--- src/rtl/genius_playback_ctrl.sv ---
// Plays a stored colour sequence on one-hot LEDs, paced by rising edges of a
// selectable divided game clock that is sampled as ordinary data.
`timescale 1ns/1ps
module genius_playback_ctrl (
  input  logic       clk_i,
  input  logic       rst_i,
  input  logic       clk_1,
  input  logic       clk_2,
  input  logic       clk_3,
  input  logic       clk_5,
  input  logic [1:0] level_i,
  input  logic       start_i,
  input  logic       abort_i,
  input  logic [4:0] seq_len_i,
  input  logic [1:0] mem_data_i,
  output logic [4:0] mem_addr_o,
  output logic [3:0] led_o,
  output logic       busy_o,
  output logic       done_o
);

  // state | meaning
  // IDLE  | waiting for a start request
  // PRE   | lead-in tick before the first step, LEDs dark
  // SHOW  | current colour lit
  // GAP   | LEDs dark between steps
  // FIN   | one-cycle completion pulse, then back to IDLE
  typedef enum logic [2:0] {
    IDLE = 3'd0,
    PRE  = 3'd1,
    SHOW = 3'd2,
    GAP  = 3'd3,
    FIN  = 3'd4
  } state_t;

  state_t     state_q, state_d;
  logic [3:0] clk_now, clk_prev;
  logic [1:0] level_q;
  logic [4:0] len_q;
  logic [4:0] addr_q;
  logic [3:0] led_q;
  logic       load_pend_q;
  logic       tick;
  logic       start_ok;
  logic       last_step;

  function automatic logic [3:0] onehot(input logic [1:0] code);
    return 4'b0001 << code;
  endfunction

  assign clk_now   = {clk_5, clk_3, clk_2, clk_1};
  assign tick      = clk_now[level_q] & ~clk_prev[level_q];
  assign start_ok  = start_i & ~abort_i & (seq_len_i != 5'd0);
  assign last_step = (addr_q == (len_q - 5'd1));

  always_ff @(posedge clk_i) begin
    if (rst_i) begin
      state_q <= IDLE;
    end else begin
      state_q <= state_d;
    end
  end

  always_comb begin
    state_d = state_q;
    case (state_q)
      IDLE: if (start_ok) state_d = PRE;
      PRE: begin
        if (abort_i)   state_d = IDLE;
        else if (tick) state_d = SHOW;
      end
      SHOW: begin
        if (abort_i)   state_d = IDLE;
        else if (tick) state_d = GAP;
      end
      GAP: begin
        if (abort_i)   state_d = IDLE;
        else if (tick) state_d = last_step ? FIN : SHOW;
      end
      FIN:     state_d = IDLE;
      default: state_d = IDLE;
    endcase
  end

  always_comb begin
    busy_o = (state_q != IDLE);
    done_o = 1'b0;
    led_o  = 4'b0000;
    case (state_q)
      SHOW:    led_o  = led_q;
      FIN:     done_o = ~abort_i;
      default: ;
    endcase
  end

  assign mem_addr_o = addr_q;

  // After a GAP tick the address moves first; the colour is captured one
  // cycle later so the asynchronous memory read has settled on the new index.
  always_ff @(posedge clk_i) begin
    if (rst_i) begin
      clk_prev    <= 4'b0000;
      level_q     <= 2'd0;
      len_q       <= 5'd0;
      addr_q      <= 5'd0;
      led_q       <= 4'b0000;
      load_pend_q <= 1'b0;
    end else begin
      clk_prev <= clk_now;
      case (state_q)
        IDLE: begin
          led_q       <= 4'b0000;
          load_pend_q <= 1'b0;
          if (start_ok) begin
            level_q <= level_i;
            len_q   <= seq_len_i;
            addr_q  <= 5'd0;
          end
        end
        PRE: if (tick) led_q <= onehot(mem_data_i);
        SHOW: begin
          if (tick) begin
            led_q       <= 4'b0000;
            load_pend_q <= 1'b0;
          end else if (load_pend_q) begin
            led_q       <= onehot(mem_data_i);
            load_pend_q <= 1'b0;
          end
        end
        GAP: begin
          if (tick && !last_step) begin
            addr_q      <= addr_q + 5'd1;
            load_pend_q <= 1'b1;
          end
        end
        FIN:     addr_q <= 5'd0;
        default: ;
      endcase
      if (abort_i && (state_q != IDLE)) begin
        addr_q      <= 5'd0;
        led_q       <= 4'b0000;
        load_pend_q <= 1'b0;
      end
    end
  end

endmodule

--- config.mk ---
export PLATFORM = asap7
export DESIGN_NAME = genius_playback_ctrl
export DESIGN_NICKNAME = d
export VERILOG_FILES = /design/src/rtl/genius_playback_ctrl.sv
export SDC_FILE = /design/constraint.sdc
export NUM_CORES = 1
export LEC_CHECK = 0
export BUFFER_PORTS_ARGS = -buffer_cell BUFx2_ASAP7_75t_R
export CORE_ASPECT_RATIO = 0.7
export CORE_UTILIZATION = 55
export CORNER = WC
export CTS_CLUSTER_DIAMETER = 15
export DETAILED_ROUTE_END_ITERATION = 8
export PLACE_DENSITY = 0.75
export SLEW_MARGIN = 15
export SYNTH_ARGS = -nofsm -noshare
export SYNTH_HDL_FRONTEND = slang
export SYNTH_SLANG_ARGS = --single-unit
--- constraint.sdc ---
# times in ps, capacitances in fF
create_clock -name clk_i -period 1260 [get_ports clk_i]
set_input_delay 126 -clock clk_i [delete_from_list [all_inputs] [get_ports clk_i]]
set_output_delay 126 -clock clk_i [all_outputs]
set_load 10 [all_outputs]
Word-level counts from Yosys, hierarchy flattened

Index checks and enable logic that the tools add are counted.

Flip-flop bits (word level): 24
Input port bits: 17
Output and inout bits: 11
Word-level logic and storage cells: 68

Add/subtract/negate cells: 2
$lt $le $gt $ge: 1
Equal/unequal tests: 12
Shift-type cells: 1
Muxes and demuxes: 24
Bitwise gates (word level): 5
Reductions and logical operators: 16

Operator list:

| operator              | number |
|---|---|
| $mux W3               | 8 |
| $mux W4               | 4 |
| $pmux W5 S3           | 1 |
| $ne A3 B3 Y1 const B  | 4 |
| $pmux W3 S4           | 1 |
| $pmux W4 S3           | 1 |
| $mux W5               | 2 |
| $reduce_bool A3 Y1    | 3 |
| $eq A3 B2 Y1 const B  | 2 |
| $ne A2 B2 Y1 const B  | 3 |
| $reduce_and A3 Y1     | 2 |
| $add A5 B1 Y5 const B | 1 |
| $eq A5 B5 Y1          | 1 |
| $reduce_bool A5 Y1    | 1 |
| $sub A5 B1 Y5 const B | 1 |
| $bmux W1 S2           | 2 |
| $mux W1               | 4 |
| $reduce_and A2 Y1     | 2 |
| $reduce_and A4 Y1     | 1 |
| $reduce_or A2 Y1      | 2 |
| $shl A1 B2 Y4 const A | 1 |
| $and A1 B1 Y1         | 3 |
| $eq A3 B1 Y1 const B  | 1 |
| $eq A3 B3 Y1 const B  | 1 |
| 7 further kinds       | 9 |

Depth between registers and ports, before layout

Gate-level depths: netlist of run 1.

Depth after elaboration: 7
Gate-level depth with buffers: 9

Worst setup path after synthesis of run 1

No wires, ideal clock.

Kind: reg-to-reg
Start point: reg state_q[1]
End point: reg addr_q[3] (netlist: mem_addr_o[3])
Library setup time: 27.3 ps
Arrival: 451.8 ps
Data required time: 1232.7 ps
Slack: 780.8 ps
Cell stages (with the launch flop): 9
Buffers on the path: 2
Clock period less this slack: 479.2 ps
Cells stage by stage: DFFHQNx1 -> INVx1 -> OR2x2 -> BUFx2 -> INVx2 -> OA21x2 -> AND5x1 -> AO32x1 -> BUFx3

Word-level cells in the longest chain between the ends: 3
Elaborated cells on any way between the ends: 11
Those cells by class: 4 x eq/ne; 1 x mux; 6 x reduce/logical

Ends and longest elaborated chain:

| item                       | line | RTL |
|---|---|---|
| start: declaration         | 36   | `state_t state_q, state_d;` |
| start signal: assignment   | 60   | `state_q <= state_d;` |
| $reduce_bool A3 Y1         | --   |  |
| via busy_o                 | 18   | `output logic busy_o,` |
| $logic_and A1 B1 Y1        | 139  | `if (abort_i && (state_q != IDLE)) begin` |
| $reduce_or A2 Y1 (no line) | --   |  |
| end signal: assignment     | 132  | `addr_q <= addr_q + 5'd1;` |
| end: declaration           | 40   | `logic [4:0] addr_q;` |

The timed path passes the listed nets, and every way through them passes these cells.
A chain may end at the register's enable or synchronous reset.

Final worst setup path of run 1

Start point: reg state_q[0]
End point: out led_o[1]

Word-level cells in the longest chain between the ends: 2

Ends and longest elaborated chain:

| item             | line | RTL |
|---|---|---|
| $eq A3 B2 Y1     | 89   | `case (state_q)` |
| $mux W4          | 89   |  |
| end: declaration | 17   | `output logic [3:0] led_o,` |

No other way between the ends.

==> flow_summary.toml, run 1 <==
[outcome]
outcome = "completed"

[setup_path]
timing.critical_path.to = "led_o[1]"
r2r_slack_ps = 795
maximum_fanout_encountered_on_the_critical_timing_path = 8
worst-endpoint-arrival_ps = 400
crit_start = "state_q[0]"
cp.required_ps = 1134
timing_worst_setup_path_type = "reg -> out"
crit-reg2reg-launch = "mem_addr_o[4]"
cp-start-kind = "flop"
critical_path.endpoint_type = "output pin"
crit-reg2reg-capture = "mem_addr_o[3]"
worst-r2r-cell-count = 6

[synthesis]
synth_seq_cells = 24
netlist_area_um2 = 21.6
synth.avg_cell_area_um2 = 0.121
synthesis.instances = 178
synth_seq_area_share_pct = 32.4
synthDistinctLibCells = 33
postSynthNetCount = 195
yosysWarnings = 1

[floorplanning]
floorplan.core_area_um2 = 38.2
die-width_um = 9.49
ioPinCount = 28
initial_util_pct = 56.5
die-area_um2 = 68.8
std_cell_rows = 19
die_h_um = 7.24

[final_layout]
stdcell_count = 229
area_growth_syn_to_layout_pct = 8.97
final_nets = 209
fill_cells = 213
drive_gt1_share_pct = 39.8
n_antenna_cell = 0
final_core_utilization_pct = 61.6

[power_and_ir_drop]
ir_drop_uv = 507
p_leak_nw = 280
power.density_nw_per_um2 = 1820

[routing]
drcViolationCount = 0
dr_total_vias = 1606
route.antenna.remaining_nets = 0
dr.first_iter.drc_count = 46
route.detailed.wl_per_inst_um = 1.65
avgViaCountPerCell = 7.01
drt_pre_antenna_iters = 4
drt_wl_total_um = 378

[hold_path]
hold-path-cell-count = 2
hold_path_class = "in -> reg"

[sta]
final_critical_path_setup_slack_ps = 734
timing_worst_slew_pin_value_ps = 161
final_cycle_utilization_of_the_critical_path_pct = 41.8
timing.setup.tns_ps = 0
report.final.slew_viol_count = 0
grt_setup_unrepaired = "false"
timing.final.hold_violations = 0
slew_headroom_pct = 49.6
timing.fmax_mhz = 1900
timing.final.setup_violations = 0
period_minus_slack_ps = 526
clock_skew_ps = 7.87

[placed_design]
number_of_cells_after_detailed_placement = 225
dp_slack_ps = 780
buffer_ports.inserted = 27
globalplace.congestion = 0.524
hpwl_um = 299

[clock_tree]
post_cts_hold_buffer_count = 0
cts_buffer_depth = 2
clock_latency_ps = 75
maximum_level_of_the_cts_h_tree = 1
cts-root-buf = "BUFx2_ASAP7_75t_R"
cts_tree = "built"
cts_inserted_buffers = 3
clkSlewWorstSetupHoldPaths_ps = 62
cts_sinks = 24
ctsResizeCount = 0
cts_post_setup_buffers_inserted = 0

[global_routing]
grt_max_degree = 14
first_global_vias = 1466
wire_length_of_the_first_global_routing_pass_um = 615
all_layer_global_routing_usage_pct = 7.07
globalRoute.totalOverflow = 0

[run]
drv.max_cap_violation_count = 0
[per-layer routing]
metal | part of all wire (%) | global-route usage [%] | wire length (um)
M7 | 0 | 0 | 0
M6 | 0 | 0 | 0
M5 | 5.6 | 2.61 | 21
M4 | 11 | 3.13 | 42
M3 | 43 | 13.1 | 163
M2 | 40 | 16.0 | 150
[cells in the final DEF (no fill, tap or decap), drive strengths merged]
cell type / count
AND2: 8
AND3: 9
AND4: 6
AND5: 1
AO21: 9
AO32: 4
AOI21: 7
AOI211: 1
AOI221: 1
BUF: 31
DFFHQN: 24
INV: 20
NAND2: 9
NAND3: 1
NOR2: 14
OA21: 7
OA211: 11
OA31: 2
OAI21: 3
OR2: 7
OR3: 4
OR4: 4
OR5: 3
XNOR2: 3
XOR2: 2
[worst min path at each step]
| stage | startpoint | endpoint | slack [ps] |
|---|---|---|---|
| after floorplan | led_q[0] | led_q[0] | 116 |
| after global routing | clk_5 | clk_prev[3] | 68 |
| after detailed placement | led_q[2] | led_q[2] | 120 |
| after global placement | led_q[3] | led_q[3] | 118 |
| final | clk_5 | clk_prev[3] | 74 |
| after CTS | clk_5 | clk_prev[3] | 72 |
[synthesized netlist by cell type, drive strengths merged]
cell type,instances,area [um^2]
DFFHQN,24,7.00
INV,20,0.948
BUF,18,1.47
NOR2,14,1.22
OA211,11,1.28
AND3,9,0.802
AO21,9,0.787
NAND2,9,0.787
AND2,8,0.700
AOI21,7,0.816
OA21,7,0.714
OR2,7,0.612
AND4,6,0.627
AO32,4,0.467
OR3,4,0.350
OR4,4,0.408
OAI21,3,0.350
OR5,3,0.350
XNOR2,3,0.496
OA31,2,0.437
XOR2,2,0.321
AND5,1,0.117
AOI211,1,0.175
AOI221,1,0.204
NAND3,1,0.160
[power breakdown]
part           leakage [nW]  switching [mW]  internal [mW]  total (mW)
Clock                  4.71         0.00541        0.00305     0.00846
Combinational           212         0.00766        0.00604      0.0139
Sequential             63.6         0.00135         0.0191      0.0206
[cell families after synthesis]
| logic type | count (synthesis) | synth area share (%) |
|---|---|---|
| AND/OR/NAND/NOR | 66 | 28.4 |
| buffers and inverters | 38 | 11.2 |
| AO/OA/AOI/OAI | 45 | 24.2 |
| XOR/XNOR | 5 | 3.78 |
| flip-flops | 24 | 32.4 |
[stage by stage]
stage	instance area [um^2]	hold slack (ps)	total power [mW]
after detailed placement	23.2	120	0.0351
after floorplan	21.6	116	0.0341
after global routing	23.5	68.1	0.0441
after global placement	23.2	118	0.0350
after CTS	23.5	72.3	0.0429
final	23.5	73.9	0.0429
[flip-flops by register name (all words and copies together) (netlist names)]
register     cells
clk_prev         4
led_q            4
len_q            5
level_q          2
load_pend_q      1
mem_addr_o       5
state_q          3
[critical path, cell delays in order, from the launching register on]
cell and delay (ps):
DFFHQNx1_ASAP7_75t_R 132, NAND2x1_ASAP7_75t_R 56, OR2x2_ASAP7_75t_R 59, NOR2x1_ASAP7_75t_R 22, BUFx2_ASAP7_75t_R 57
[cell type report]
class | instances | area, um^2 | share of cell area (%)
multi-input combinational | 116 | 12.2 | 51.8
timing repair buffer | 27 | 1.97 | 8.36
clock buffer | 4 | 0.335 | 1.42
inverter | 20 | 0.948 | 4.02
tap | 38 | 1.11 | 4.71
sequential | 24 | 7.00 | 29.7
Note: power is estimated with default switching activity, not from simulation.
==> run 2, diff against run 1 <==
==> constraint.sdc (replaced) <==
# times in ps, capacitances in fF
create_clock -name clk_i -period 510 [get_ports clk_i]
set_input_delay 51 -clock clk_i [delete_from_list [all_inputs] [get_ports clk_i]]
set_output_delay 51 -clock clk_i [all_outputs]
set_load 10 [all_outputs]
==> run 2 against run 1 <==
Compared with the run above:
- critical path type is now reg -> reg
- clock power is 130% higher
- sequential share of layout area is 0.40 points lower
- clock skew is 1.0 ps higher
==> flow_summary.toml, run 2 (synthesis results as in run 1) <==
[sta]
timing.final.setup_violations = 0
final_critical_path_setup_slack_ps = 56.5
timing.setup.tns_ps = 0
timing.final.hold_violations = 0
slew_headroom_pct = 48.8
timing_worst_slew_pin_value_ps = 164
period_minus_slack_ps = 453
grt_setup_unrepaired = "false"
report.final.slew_viol_count = 0
clock_skew_ps = 8.90
timing.fmax_mhz = 2210
final_cycle_utilization_of_the_critical_path_pct = 88.9

[global_routing]
wire_length_of_the_first_global_routing_pass_um = 635
all_layer_global_routing_usage_pct = 7.16
grt_max_degree = 15
first_global_vias = 1526
globalRoute.totalOverflow = 0

[routing]
drcViolationCount = 0
top_signal_layer_used = "M5"
detail_route.wirelength.m2_um = 162
drt_pre_antenna_iters = 2
route.detailed.wl_per_inst_um = 1.62
dr_total_vias = 1579
route.antenna.remaining_nets = 0
avgViaCountPerCell = 6.75
m3WireLength_um = 168
drt_wl_total_um = 380
dr.first_iter.drc_count = 18
m4RoutedLength_um = 30

[hold_path]
hold_start = "level_i[1]"
hold_path_class = "in -> reg"
hold-path-cell-count = 2
worstHoldEndpoint = "level_q[1]"

[placed_design]
buffer_ports.inserted = 27
globalplace.congestion = 0.519
number_of_cells_after_detailed_placement = 226
dp_slack_ps = 62.1
hpwl_um = 296

[setup_path]
worst-r2r-cell-count = 6
cp-start-kind = "flop"
crit-reg2reg-capture = "mem_addr_o[1]"
crit_start = "mem_addr_o[4]"
worst-endpoint-arrival_ps = 518
r2r_slack_ps = 57
timing_worst_setup_path_type = "reg -> reg"
cp.required_ps = 574
critical_path.endpoint_type = "flop"
crit-reg2reg-launch = "mem_addr_o[4]"
maximum_fanout_encountered_on_the_critical_timing_path = 4

[clock_tree]
maximum_level_of_the_cts_h_tree = 1
clkSlewWorstSetupHoldPaths_ps = 69
cts_sinks = 24
cts_inserted_buffers = 3
post_cts_hold_buffer_count = 4
ctsResizeCount = 0
cts_tree = "built"
cts-root-buf = "BUFx2_ASAP7_75t_R"
cts_post_setup_buffers_inserted = 0
cts_buffer_depth = 2
clock_latency_ps = 76

[final_layout]
mostFrequentLayoutCells = "BUFx2_ASAP7_75t_R, DFFHQNx1_ASAP7_75t_R, INVx1_ASAP7_75t_R"
stdcell_count = 234
final_nets = 214
final_core_utilization_pct = 62.4
area_growth_syn_to_layout_pct = 10.5
n_antenna_cell = 0
layout_commonest_cell = "BUFx2_ASAP7_75t_R"
drive_gt1_share_pct = 41.3

[floorplanning]
die-width_um = 9.49
floorplan.core_area_um2 = 38.2
ioPinCount = 28
initial_util_pct = 56.5
die_h_um = 7.24
die-area_um2 = 68.8
std_cell_rows = 19

[power_and_ir_drop]
power.density_nw_per_um2 = 4400
ir_drop_uv = 1200
total_power_uw = 105
p_leak_nw = 284

[outcome]
outcome = "completed"

[run]
drv.max_cap_violation_count = 0
run 2: changes by cell type in the layout (fill, tap and decap cells not counted), sizes merged:
cell  change
BUF       +4
INV       +1
run 2: per-stage QoR:
step	hold WS (ps)	cell area, um^2
after global placement	89.6	23.3
after global routing	6.77	23.9
after floorplan	61.9	21.6
final	12.8	23.9
after CTS	11.0	23.9
after detailed placement	90.0	23.3
run 2: worst max-delay path, cell delays in order, from the launching register on:
cell and delay [ps]:
DFFHQNx1_ASAP7_75t_R 119, XNOR2x1_ASAP7_75t_R 48, OR5x1_ASAP7_75t_R 74, OA211x2_ASAP7_75t_R 65, OR3x1_ASAP7_75t_R 65, AOI21x1_ASAP7_75t_R 23
OA31x2_ASAP7_75t_R 47
run 2: worst max-delay path by stage:
stage                               end  slack [ps]  cells after the start
after floorplan           mem_addr_o[3]          31                      8
after global placement    mem_addr_o[1]          67                      6
after detailed placement  mem_addr_o[1]          62                      6
after CTS                 mem_addr_o[1]          56                      6
after global routing      mem_addr_o[3]          38                      6
final                     mem_addr_o[1]          57                      6
run 2: area by class of cell:
| cell class | count | area (um^2) |
|---|---|---|
| clock inverters | 1 | 0.0729 |
| inverters | 20 | 0.948 |
| flip-flops and latches | 24 | 7.00 |
| repair buffers | 32 | 2.33 |
| fillers | 222 | 14.4 |
| clock buffers | 3 | 0.219 |
| well taps | 38 | 1.11 |
| multi-input cells | 116 | 12.2 |
run 2: layer usage:
layer | vias to the layer above | track usage [%]
M5 | 0 | 2.35
M1 | 644 | -
M2 | 828 | 16.3
M3 | 85 | 13.9
M7 | - | 0
M4 | 22 | 2.52
M6 | 0 | 0
run 2: power breakdown:
group / leakage [nW] / total [mW] / internal [mW] / switching (mW)
logic: 216 / 0.0355 / 0.0155 / 0.0198
registers: 63.6 / 0.0499 / 0.0473 / 0.00252
clock network: 3.89 / 0.0196 / 0.00550 / 0.0141
==> run 3, diff against run 2 <==
--- a/config.mk
+++ b/config.mk
@@ -11,6 +11,7 @@
 export CORNER = WC
 export CTS_CLUSTER_DIAMETER = 15
 export DETAILED_ROUTE_END_ITERATION = 8
+export MAX_ROUTING_LAYER = M5
 export PLACE_DENSITY = 0.75
 export SLEW_MARGIN = 15
 export SYNTH_ARGS = -nofsm -noshare
==> run 3 against run 2 <==
Compared with the run above:
- clock power down 2%
- setup slack worse by 0.44 ps
- global-route usage is 2.8 points higher
- register-to-register slack hardly changed
- hold slack lost 1.7 ps
- critical path type unchanged
- critical endpoint unchanged
==> flow_summary.toml, run 3 (synthesis results as in run 1) <==
[outcome]
outcome = "completed"

[final_layout]
area_taken_by_flip_flops_and_latches_um2 = 7.00
layout_commonest_cell = "BUFx2_ASAP7_75t_R"
area_growth_syn_to_layout_pct = 10.5
fill_cells = 216
final_core_utilization_pct = 62.4
final_nets = 214
mostFrequentLayoutCells = "BUFx2_ASAP7_75t_R, DFFHQNx1_ASAP7_75t_R, INVx1_ASAP7_75t_R"
drive_gt1_share_pct = 41.3
n_antenna_cell = 0
multi_input_area_um2 = 12.2

[routing]
dr.first_iter.drc_count = 45
route.antenna.remaining_nets = 0
m4RoutedLength_um = 29
drcViolationCount = 0
route.detailed.wl_per_inst_um = 1.68
drt_wl_total_um = 394
drt_pre_antenna_iters = 3
detail_route.wirelength.m2_um = 164
dr_total_vias = 1603
m3WireLength_um = 184
avgViaCountPerCell = 6.85

[sta]
timing.final.hold_violations = 0
timing.final.setup_violations = 0
timing_worst_slew_pin_value_ps = 162
period_minus_slack_ps = 454
report.final.slew_viol_count = 0
timing.hold.ws_ps = 11.1
clock_skew_ps = 10.8
slew_headroom_pct = 49.3
grt_setup_unrepaired = "false"
timing.fmax_mhz = 2200
timing.setup.tns_ps = 0
final_cycle_utilization_of_the_critical_path_pct = 89.0

[clock_tree]
maximum_level_of_the_cts_h_tree = 1
cts_tree = "built"
cts-root-buf = "BUFx2_ASAP7_75t_R"
clock_latency_ps = 77
clkSlewWorstSetupHoldPaths_ps = 70
ctsResizeCount = 0
post_cts_hold_buffer_count = 3
cts_buffer_depth = 2
cts_inserted_buffers = 3
cts_sinks = 24
cts_post_setup_buffers_inserted = 0

[floorplanning]
die-width_um = 9.49
die-area_um2 = 68.8
ioPinCount = 28
initial_util_pct = 56.5
floorplan.core_area_um2 = 38.2
die_h_um = 7.24
std_cell_rows = 19

[setup_path]
maximum_fanout_encountered_on_the_critical_timing_path = 4
critical_path.endpoint_type = "flop"
crit-reg2reg-capture = "mem_addr_o[1]"
cp-start-kind = "flop"
cp.required_ps = 575
timing_worst_setup_path_type = "reg -> reg"
worst-endpoint-arrival_ps = 518
crit-reg2reg-launch = "mem_addr_o[4]"
worst-r2r-cell-count = 6
r2r_slack_ps = 56

[placed_design]
globalplace.congestion = 0.574
buffer_ports.inserted = 27
hpwl_um = 310

[global_routing]
globalRoute.totalOverflow = 0
first_global_vias = 1572
grt_max_degree = 15
wire_length_of_the_first_global_routing_pass_um = 679
all_layer_global_routing_usage_pct = 9.98

[hold_path]
hold_start = "level_i[1]"
worstHoldEndpoint = "level_q[1]"
hold-path-cell-count = 2
hold_path_class = "in -> reg"

[power_and_ir_drop]
total_power_uw = 105
p_leak_nw = 284
power.density_nw_per_um2 = 4400
ir_drop_uv = 1420

[run]
drv.max_cap_violation_count = 0
## run 3: critical path, cell delays in order (launching register included)
cell and delay, ps:
DFFHQNx1_ASAP7_75t_R 119, XNOR2x1_ASAP7_75t_R 48, OR5x1_ASAP7_75t_R 73, OA211x2_ASAP7_75t_R 65
OR3x1_ASAP7_75t_R 66, AOI21x1_ASAP7_75t_R 24, OA31x2_ASAP7_75t_R 47
## run 3: power by group
| part | total, mW | switching, mW | leakage [nW] | internal, mW |
|---|---|---|---|---|
| sequential | 0.0499 | 0.00256 | 63.6 | 0.0473 |
| clock | 0.0192 | 0.0138 | 3.89 | 0.00548 |
| combinational | 0.0359 | 0.0201 | 216 | 0.0155 |
## run 3: metrics by stage
step / std cells / worst slack, ps / cell area (um^2)
detailed placement: 226 / 63.5 / 23.3
global route: 234 / 46.0 / 23.9
global placement: 226 / 67.0 / 23.3
floorplan: 178 / 30.8 / 21.6
CTS: 233 / 57.8 / 23.8
finish: 234 / 56.1 / 23.9
## run 3: cell type report
cell class	instances	share of cell area, %
clock buffer	3	0.916
clock inverter	1	0.305
inverter	20	3.97
multi-input combinational	116	51.1
sequential	24	29.3
tap	38	4.64
timing repair buffer	32	9.77
## run 3: worst max path at each step
stage             startpoint             to  slack (ps)  cells after the start
6_report       mem_addr_o[4]  mem_addr_o[1]          56                      6
5_1_grt           level_q[0]       led_q[3]          46                      6
4_1_cts        mem_addr_o[4]  mem_addr_o[1]          58                      6
3_5_place_dp   mem_addr_o[4]  mem_addr_o[1]          63                      6
3_3_place_gp   mem_addr_o[4]  mem_addr_o[1]          67                      6
2_1_floorplan     state_q[1]  mem_addr_o[3]          31                      8
## run 3: routing by layer
metal / up-vias / GRT usage (%) / part of all wire, %
M5: 0 / 2.22 / 3.8
M6: 0 / - / 0
M7: - / - / 0
M3: 93 / 15.5 / 47
M2: 840 / 16.8 / 42
M4: 25 / 2.64 / 7.4
M1: 645 / - / -
